$ cat src/rtl/ro_measure_ctrl.sv
// rtl/ro_measure_ctrl.sv - ring-oscillator measurement sequencer (clear, gate, settle, capture)
//
// Parameters:
//   SETTLE_CYC  idle cycles between ro_en deassertion and the count sample (1..15)
//   CNT_W       width of the external ring-oscillator counter
// Ports:
//   clk, rst_n         system clock, synchronous active-low reset
//   start              measurement request, only honoured in IDLE
//   auto               sweep oscillators 0..3 when sampled with start
//   sel                oscillator for a single measurement
//   gate_len           gate window in cycles (0 means 256)
//   shift              right shift applied to the raw count
//   ro_cnt             external counter value
//   ro_sel             oscillator mux select
//   ro_en              oscillator / counter enable
//   ro_clr             one-cycle counter clear
//   busy               high whenever not IDLE
//   done               one-cycle pulse when result is updated
//   result             scaled, saturated count
//   result_sel         oscillator index belonging to result
//   ovf                last result was saturated
module ro_measure_ctrl #(
    parameter int SETTLE_CYC = 4,
    parameter int CNT_W      = 16
) (
    input  logic             clk,
    input  logic             rst_n,
    input  logic             start,
    input  logic             auto,
    input  logic [1:0]       sel,
    input  logic [7:0]       gate_len,
    input  logic [2:0]       shift,
    input  logic [CNT_W-1:0] ro_cnt,
    output logic [1:0]       ro_sel,
    output logic             ro_en,
    output logic             ro_clr,
    output logic             busy,
    output logic             done,
    output logic [7:0]       result,
    output logic [1:0]       result_sel,
    output logic             ovf
);

    typedef enum logic [2:0] {
        S_IDLE    = 3'd0,
        S_CLEAR   = 3'd1,
        S_GATE    = 3'd2,
        S_SETTLE  = 3'd3,
        S_CAPTURE = 3'd4,
        S_DONE    = 3'd5
    } state_t;

    state_t state, state_next;

    logic [7:0]       gate_len_q;
    logic [2:0]       shift_q;
    logic             auto_q;
    logic [1:0]       chan;
    logic [7:0]       cnt;
    logic [CNT_W-1:0] scaled;
    logic             sat;

    // chan only changes on the edge that enters CLEAR, so it doubles as the
    // mux select and naturally holds its value while idle.
    assign ro_sel = chan;
    assign ro_en  = (state == S_GATE);
    assign ro_clr = (state == S_CLEAR);
    assign busy   = (state != S_IDLE);
    assign done   = (state == S_DONE);

    assign scaled = ro_cnt >> shift_q;
    assign sat    = (scaled > CNT_W'(255));

    always_ff @(posedge clk) begin
        if (!rst_n) begin
            state <= S_IDLE;
        end else begin
            state <= state_next;
        end
    end

    always_comb begin
        state_next = state;
        case (state)
            S_IDLE: begin
                if (start) begin
                    state_next = S_CLEAR;
                end
            end
            S_CLEAR: begin
                state_next = S_GATE;
            end
            S_GATE: begin
                if (cnt == 8'd0) begin
                    state_next = S_SETTLE;
                end
            end
            S_SETTLE: begin
                if (cnt == 8'd0) begin
                    state_next = S_CAPTURE;
                end
            end
            S_CAPTURE: begin
                state_next = S_DONE;
            end
            S_DONE: begin
                if (auto_q && (chan != 2'd3)) begin
                    state_next = S_CLEAR;
                end else begin
                    state_next = S_IDLE;
                end
            end
            default: begin
                state_next = S_IDLE;
            end
        endcase
    end

    always_ff @(posedge clk) begin
        if (!rst_n) begin
            gate_len_q <= 8'd0;
            shift_q    <= 3'd0;
            auto_q     <= 1'b0;
            chan       <= 2'd0;
            cnt        <= 8'd0;
            result     <= 8'd0;
            result_sel <= 2'd0;
            ovf        <= 1'b0;
        end else begin
            case (state)
                S_IDLE: begin
                    if (start) begin
                        gate_len_q <= gate_len;
                        shift_q    <= shift;
                        auto_q     <= auto;
                        chan       <= auto ? 2'd0 : sel;
                    end
                end
                S_CLEAR: begin
                    // gate_len of 0 wraps to 255, giving a 256-cycle window.
                    cnt <= gate_len_q - 8'd1;
                end
                S_GATE: begin
                    if (cnt == 8'd0) begin
                        cnt <= 8'(SETTLE_CYC - 1);
                    end else begin
                        cnt <= cnt - 8'd1;
                    end
                end
                S_SETTLE: begin
                    cnt <= cnt - 8'd1;
                end
                S_CAPTURE: begin
                    result     <= sat ? 8'hFF : 8'(scaled);
                    ovf        <= sat;
                    result_sel <= chan;
                end
                S_DONE: begin
                    if (auto_q && (chan != 2'd3)) begin
                        chan <= chan + 2'd1;
                    end
                end
                default: begin
                end
            endcase
        end
    end

endmodule

$ cat config.mk
export PLATFORM = ihp-sg13g2
export DESIGN_NAME = ro_measure_ctrl
export DESIGN_NICKNAME = d
export VERILOG_FILES = /design/src/rtl/ro_measure_ctrl.sv
export SDC_FILE = /design/constraint.sdc
export NUM_CORES = 1
export LEC_CHECK = 0
export BUFFER_PORTS_ARGS = -buffer_cell sg13g2_buf_4
export CAP_MARGIN = 0
export CORE_MARGIN = 17
export CORE_UTILIZATION = 30
export CTS_CLUSTER_DIAMETER = 120
export DETAILED_ROUTE_END_ITERATION = 6
export GPL_ROUTABILITY_DRIVEN = 0
export SLEW_MARGIN = 20
export SYNTH_ARGS = -nofsm -noshare
export SYNTH_HDL_FRONTEND = slang
export SYNTH_SLANG_ARGS = --single-unit
$ cat constraint.sdc
create_clock -name clk -period 1.7 [get_ports clk]
set_input_delay 0.51 -clock clk [delete_from_list [all_inputs] [get_ports clk]]
set_output_delay 0.51 -clock clk [all_outputs]
set_load 0.005 [all_outputs]
==> results of run 1 <==
==> area by class of cell <==
cell class / count / share of cell area (%)
tie: 36 / 4.71
clock buffer: 9 / 2.36
sequential: 36 / 31.8
clock inverter: 4 / 0.393
multi-input combinational: 221 / 42.0
timing repair buffer: 74 / 16.1
inverter: 27 / 2.65
==> flip-flops by register name, summed over array words and instances (netlist names) <==
register / cells
result: 8
gate_len_q: 8
state: 3
cnt: 8
shift_q: 3
result_sel: 2
ro_sel: 2
ovf: 1
auto_q: 1
==> how the worst max path moves through the flow <==
stage | startpoint | slack (ns) | end | cells past startpoint
global placement | ro_cnt[10] | 0.22 | result[7] | 6
CTS | state[2] | 0.11 | done | 4
detailed placement | ro_cnt[10] | 0.20 | result[3] | 6
finish | state[2] | 0.18 | done | 4
global route | state[2] | 0.06 | done | 4
floorplan | ro_cnt[8] | 0.45 | result[7] | 6
==> critical path: cells and delay by family, from the launching register on <==
kind / cells / cell delay (ns)
buffers and inverters: 3 / 0.34
flip-flops: 1 / 0.24
AND/OR/NAND/NOR: 1 / 0.21
==> what timing repair did <==
item / CTS / global route
endpoints found under the setup margin: 0 / 1
setup buffers: 0 / 3
hold endpoints to repair: 0 / 0
==> kinds of logic after synthesis <==
| kind of cell | after synthesis |
|---|---|
| compound gates | 88 |
| mux | 21 |
| other cells | 1 |
| xor+xnor | 3 |
| flops | 36 |
| buf+inv | 45 |
| simple gates | 109 |
==> power groups by stage <==
stage	clock (mW)	combinational, mW	sequential, mW
6_report	0.417	1.17	1.53
5_1_grt	0.466	1.31	1.56
4_1_cts	0.431	1.17	1.53
3_5_place_dp	0	1.17	1.55
3_3_place_gp	0	1.16	1.54
2_1_floorplan	0	0.863	1.50
==> cell usage after synthesis <==
cell type,number
a21oi_1,40
nand2_1,37
dfrbpq_1,36
o21ai_1,28
inv_1,27
mux2_1,19
nor2_1,13
nand3_1,10
nor3_1,9
a21oi_2,8
buf_1,8
nor2b_1,8
buf_2,7
a221oi_1,6
nand2b_1,6
and2_1,5
a21o_1,4
and3_1,4
nand3b_1,4
nor4_1,4
or2_1,3
a22oi_1,2
buf_8,2
mux4_1,2
nand4_1,2
nor3_2,2
xnor2_1,2
buf_4,1
nor2b_2,1
nor4_2,1
tiehi,1
xor2_1,1
==> metal layers <==
layer / GRT usage (%) / vias up
Metal5: 0 / -
Metal4: 0 / 2
Metal3: 8.02 / 40
Metal2: 12.7 / 1020
Metal1: - / 1243
==> stage by stage <==
stage	util [%]	instances	power [mW]	area [um^2]
after detailed placement	37.9	391	2.72	5370
after CTS	39.0	404	3.14	5520
after global placement	37.9	391	2.70	5370
after floorplan	-	338	2.36	4680
after global routing	39.1	407	3.33	5540
final	39.1	407	3.12	5540
==> metrics.md, run 1 <==
| Metric | Value |
|---|---|
| Slew @ Worst Pin | 0.308 ns |
| Final setup viols | 0 |
| Hold wc startpoint | gate_len_q[7] |
| Reg area | 0.00176 mm^2 |
| Min Tclk post-route | 1.52 ns |
| Mapped Area | 0.00443 mm^2 |
| Core Footprint | ~0.014 mm^2 |
| Die width | 155 um |
| Synth top area share | between 30 and 40% |
| Switching Fraction | 31.4% |
| Worst-Skew Late Latency | 0.23 ns |
| Syn Inst Count | between 300 and 400 |
| Multiplexer area fraction after synthesis | about a tenth |
| Most frequent cells in the layout | 58 x buf_4, 40 x a21oi_1, 37 x nand2_1, 36 x dfrbpq_1, 36 x tiehi |
| Pins over their fanout limit | 0 |
| Cell row count | 31 |
| Hold path cells | 2 |
| Place WS | 0.204 ns |
| Warnings, synthesis | 1 |
| Crit path largest cell delay | around 0.24 ns |
| Die area | 0.0242 mm^2 |
| Status | finished, final reports clean |
| CTS clock-pin slew for the worst setup and hold paths | 0.04 ns |
| Hold Crit Class | register to register |
| Starting DRT DRC Count | 84 |
| Final Skew | 0.00501 ns |
| Crit-path cells | buf_1 -> nand3b_1 -> inv_1 -> buf_4 |
| Metal4 Routed Length | roughly 230 um |
| Antenna violations before repair | 0 |
| Hold worst-path end | gate_len_q[7] |
| Tot GR Track Use | 5.06% |
| Synth unique cells | 32 |
| Worst Path Arrival | approximately 1.0 ns |
| Drt drc | 0 |
| CTS H-Tree Depth | 3 |
| Crit Reg-Reg Startpoint | shift_q[1] |
| Cts bufs inserted | 9 |
| Setup CP Type | register to output pin |
| Post-route setup slack | 0.176 ns |
| Share of layout cells above drive strength 1 | 17.4% |
| Post-synthesis sequential area ratio | roughly 40% |
| CTS root buf | buf_4 |
| Setup tns final | 0 ns |
| Hold Vio Cnt, Final | 0 |
| Footprint of the multi-input gates | between 0.002 and 0.0025 mm^2 |
| Clk sinks | 36 |
| Compound-Gate Fraction of Synth Area | around 20% |
| Top post-synthesis cells by area | dfrbpq_1 40%, a21oi_1 8.2%, mux2_1 7.8% |
| IO Pins | 50 |
| Number of global-route vias before repair | 2345 |
| ANT nets after route | 0 |
| Crit-path slowest cell | dfrbpq_1 |
| Reg power frac | 49.1% |
| Vias | around 2300 |
| IR drop worst, VDD | 4140 uV |
| Clock Power Share | 13.4% |
| Global-route wire length before repair | 14100 um |
| Pint | 2.14 mW |
| Reg-to-Reg End | result[0] |
| Required @ worst endpoint | 1.19 ns |
| Post-CTS Resized | 0 |
| XOR/XNOR Fraction of Synth Area | less than 1% |
| ANT cells | 0 |
| RSZ-0062 raised after global routing | false |
| Largest family of logic cells by synthesized area | simple AND/OR/NAND/NOR gates |
| Most common cell after layout, fill and taps aside | buf_4 |
| Fill cell count | 910 |
| Initial core utilization | a little under a third |
| Max-Slew Margin vs Limit | a little under 90% |
| Psw | 0.979 mW |
| Max Cap Viol | 0 |
| # nets final | about 440 |
| Min Hold Slack | 0.308 ns |
| Max Clk Rate | 656 MHz |
| Final period util | 89.7% |
| CTS tree | done |
| Power Density | approximately 560 mW/mm^2 |
| Bufs on Longest Clock Path | 2 |
| Power share of the combinational group | 37.5% |
| Metal3 wire length | 3840 um |
| DR top layer | Metal5 |
| Post-Route WL | 8830 um |
| CP startpoint kind | register |
| Worst Reg-to-Reg Cells | 7 |
| Die Y | about 160 um |
| Via density | roughly 5.7 |
| Router iterations before antenna repair | 4 |
| Hold buffers post-CTS | 0 |
| PortBufs | 49 |
| Tap cell count | 0 |
| Routed len/inst | ~22 um |
| Worst reg-to-reg setup slack | about 0.42 ns |
| Largest net degree at the start of global routing | 9 |
| Leakage | around 570 nW |
| Syn Area/Cell | 14.6 um^2 |
| Area grow syn2layout | 25.2% |
| Synth area leader | dfrbpq_1 |
| Detail Placement HPWL | 7170 um |
| Max-slew violations | 0 |
| Critical Path End Type | output pin |
| Metal2 wire length | 4750 um |
| Simple-Gate Fraction of Synth Area | 21.9% |
| Crit path max fanout | 8 |
| FF+latch count, synth | 36 |
| Grt ovf | 0 |
Note: power is estimated with default switching activity, not from simulation.
==> run 2: changes to the inputs <==
- SETUP_SLACK_MARGIN: unset -> 0.5
==> run 2 against run 1 <==
Effect of this change:
- die area is the same
- setup slack better by 0.22 ns
- first-iteration DRC count up 68%
- via count rose by 2.5%
- hold slack got worse by 0.0042 ns
- global-route usage increased by 0.14 points
- critical endpoint is now ro_en
- largest power group unchanged
- highest routed layer is now Metal4
==> metrics.md, run 2 (same netlist as run 1, synthesis figures left out) <==
| Metric | Value |
|---|---|
| Final Skew | 0.00615 ns (was 0.00501 ns) |
| Die width | 155 um (unchanged) |
| Worst-Skew Late Latency | 0.23 ns (about the same) |
| Critical Path End Type | output pin (unchanged) |
| Tap cell count | 0 (unchanged) |
| Reg-to-Reg End | result[3] (was result[0]) |
| Global-route wire length before repair | 14500 um (was 14100 um) |
| Hold buffers post-CTS | 0 (unchanged) |
| Core Footprint | 0.0142 mm^2 (unchanged) |
| Setup CP Type | register to output pin (unchanged) |
| Launch point of the critical path | state[0] (was state[2]) |
| Most common cell after layout, fill and taps aside | buf_4 (unchanged) |
| Clk sinks | 36 (unchanged) |
| Detail Placement HPWL | 7160 um (was 7170 um) |
| Status | finished, final reports clean (unchanged) |
| Post-DP Area | 0.00536 mm^2 (was 0.00537 mm^2) |
| Tot GR Track Use | 5.20% (was 5.06%) |
| Pins over their fanout limit | 0 (unchanged) |
| Min Tclk post-route | 1.31 ns (was 1.52 ns) |
| Vias | 2362 (was 2305) |
| Worst Path Arrival | 0.80 ns (was 1.01 ns) |
| Area grow syn2layout | 29.7% (was 25.2%) |
| RSZ-0062 raised after global routing | true (was false) |
| Crit path largest cell delay | 0.22 ns (was 0.24 ns) |
| Number of global-route vias before repair | 2427 (was 2345) |
| Drt drc | 0 (unchanged) |
| Die area | 0.0242 mm^2 (unchanged) |
| Most frequent cells in the layout | 60 x buf_4, 40 x a21oi_1, 36 x nand2_1, 36 x tiehi, 32 x dfrbpq_1 (was 58 x buf_4, 40 x a21oi_1, 37 x nand2_1, 36 x dfrbpq_1, 36 x tiehi) |
| Hold Crit Class | register to register (unchanged) |
| CTS H-Tree Depth | 3 (unchanged) |
| Max-Slew Margin vs Limit | 91.7% (was 87.7%) |
| Initial core utilization | 31.2% (unchanged) |
| Hold Vio Cnt, Final | 0 (unchanged) |
| Metal2 wire length | 4950 um (was 4750 um) |
| Biggest regs | cnt: 8 flops, gate_len_q: 8 flops, result: 8 flops (unchanged) |
| Fill cell count | 926 (was 910) |
| Crit-path cells | buf_1 -> nor2_2 -> buf_4 (was buf_1 -> nand3b_1 -> inv_1 -> buf_4) |
| Share of layout cells above drive strength 1 | 23.2% (was 17.4%) |
| CTS root buf | buf_4 (unchanged) |
| Via density | 5.65 (was 5.66) |
| Grt ovf | 0 (unchanged) |
| CP startpoint kind | register (unchanged) |
| # nets final | 449 (was 438) |
| CTS tree | done (unchanged) |
| PortBufs | 49 (unchanged) |
| Starting DRT DRC Count | 141 (was 84) |
| Worst reg-to-reg setup slack | 0.57 ns (was 0.42 ns) |
| Worst Reg-to-Reg Cells | 6 (was 7) |
| Post-Route WL | 9050 um (was 8830 um) |
| Router iterations before antenna repair | 4 (unchanged) |
| IO Pins | 50 (unchanged) |
| Metal4 Routed Length | 233 um (was 226 um) |
| Crit path max fanout | 8 (unchanged) |
| Cell row count | 31 (unchanged) |
| Bufs on Longest Clock Path | 2 (unchanged) |
| Max Clk Rate | 766 MHz (was 656 MHz) |
| Slew @ Worst Pin | 0.209 ns (was 0.308 ns) |
| IR drop worst, VDD | 8470 uV (was 4140 uV) |
| Crit Reg-Reg Startpoint | state[2] (was shift_q[1]) |
| End of the critical path | ro_en (was done) |
| Setup tns final | 0 ns (unchanged) |
| Largest net degree at the start of global routing | 9 (unchanged) |
| Routed len/inst | 21.7 um (about the same) |
| Final period util | 76.8% (was 89.7%) |
| CTS clock-pin slew for the worst setup and hold paths | 0.04 ns (about the same) |
| Cts bufs inserted | 9 (unchanged) |
| Leakage | 550 nW (was 566 nW) |
| Fin area | 0.00574 mm^2 (was 0.00554 mm^2) |
| Max-slew violations | 0 (unchanged) |
| Required @ worst endpoint | 1.19 ns (about the same) |
| Fin util | 40.5% (was 39.1%) |
| Final setup viols | 0 (unchanged) |
| Metal3 wire length | 3870 um (was 3840 um) |
| Crit-path slowest cell | dfrbpq_2 (was dfrbpq_1) |
| Max Cap Viol | 0 (unchanged) |
| Power Density | 567 mW/mm^2 (was 563 mW/mm^2) |
| Antenna violations before repair | 0 (unchanged) |
| ANT cells | 0 (unchanged) |
| Die Y | 155 um (unchanged) |
| ANT nets after route | 0 (unchanged) |
[run 2: worst max-delay path: cells and delay by family, from the launching register on]
kind / cells / cell delay, ns
flip-flops: 1 / 0.22
buffers and inverters: 2 / 0.27
AND/OR/NAND/NOR: 1 / 0.07
[run 2: how the worst min path moves through the flow]
stage                  start       endpoint  slack [ns]  cells past startpoint
2_1_floorplan  gate_len_q[7]  gate_len_q[7]        0.28                      2
3_3_place_gp   gate_len_q[7]  gate_len_q[7]        0.29                      2
3_5_place_dp   result_sel[0]  result_sel[0]        0.30                      2
4_1_cts        result_sel[0]  result_sel[0]        0.31                      2
5_1_grt        result_sel[0]  result_sel[0]        0.33                      2
6_report       result_sel[0]  result_sel[0]        0.30                      2
[run 2: routing by layer]
metal | part of all wire, % | vias up | global-route usage [%]
Metal1 | - | 1270 | -
Metal2 | 55 | 1062 | 13.5
Metal3 | 43 | 30 | 7.95
Metal4 | 2.6 | 0 | 0
Metal5 | 0 | - | 0
[run 2: report_power, final]
group	internal [mW]	switching, mW
sequential	1.40	0.141
combinational	0.631	0.674
clock	0.201	0.209
[run 2: stage by stage]
step | power [mW] | setup slack [ns] | hold WS, ns | cells
floorplan | 2.36 | 0.460 | 0.278 | 338
global placement | 2.69 | 0.235 | 0.293 | 389
detailed placement | 2.71 | 0.204 | 0.296 | 389
CTS | 3.21 | 0.354 | 0.309 | 413
global route | 3.48 | 0.334 | 0.327 | 418
finish | 3.26 | 0.394 | 0.304 | 418
[run 2: what timing repair did]
item                       CTS  global route
gates resized for setup     14            12
setup buffers               11             5
setup endpoints to repair   27            20
pin swaps                    3             5
[run 2: cell type report]
cell class | instances | area, um^2 | share of cell area [%]
clock buffers | 9 | 131 | 2.28
clock inverters | 4 | 21.8 | 0.379
inverters | 27 | 147 | 2.56
multi-input cells | 221 | 2390 | 41.6
flip-flops and latches | 36 | 1770 | 30.8
tie cells | 36 | 261 | 4.55
repair buffers | 85 | 1020 | 17.8
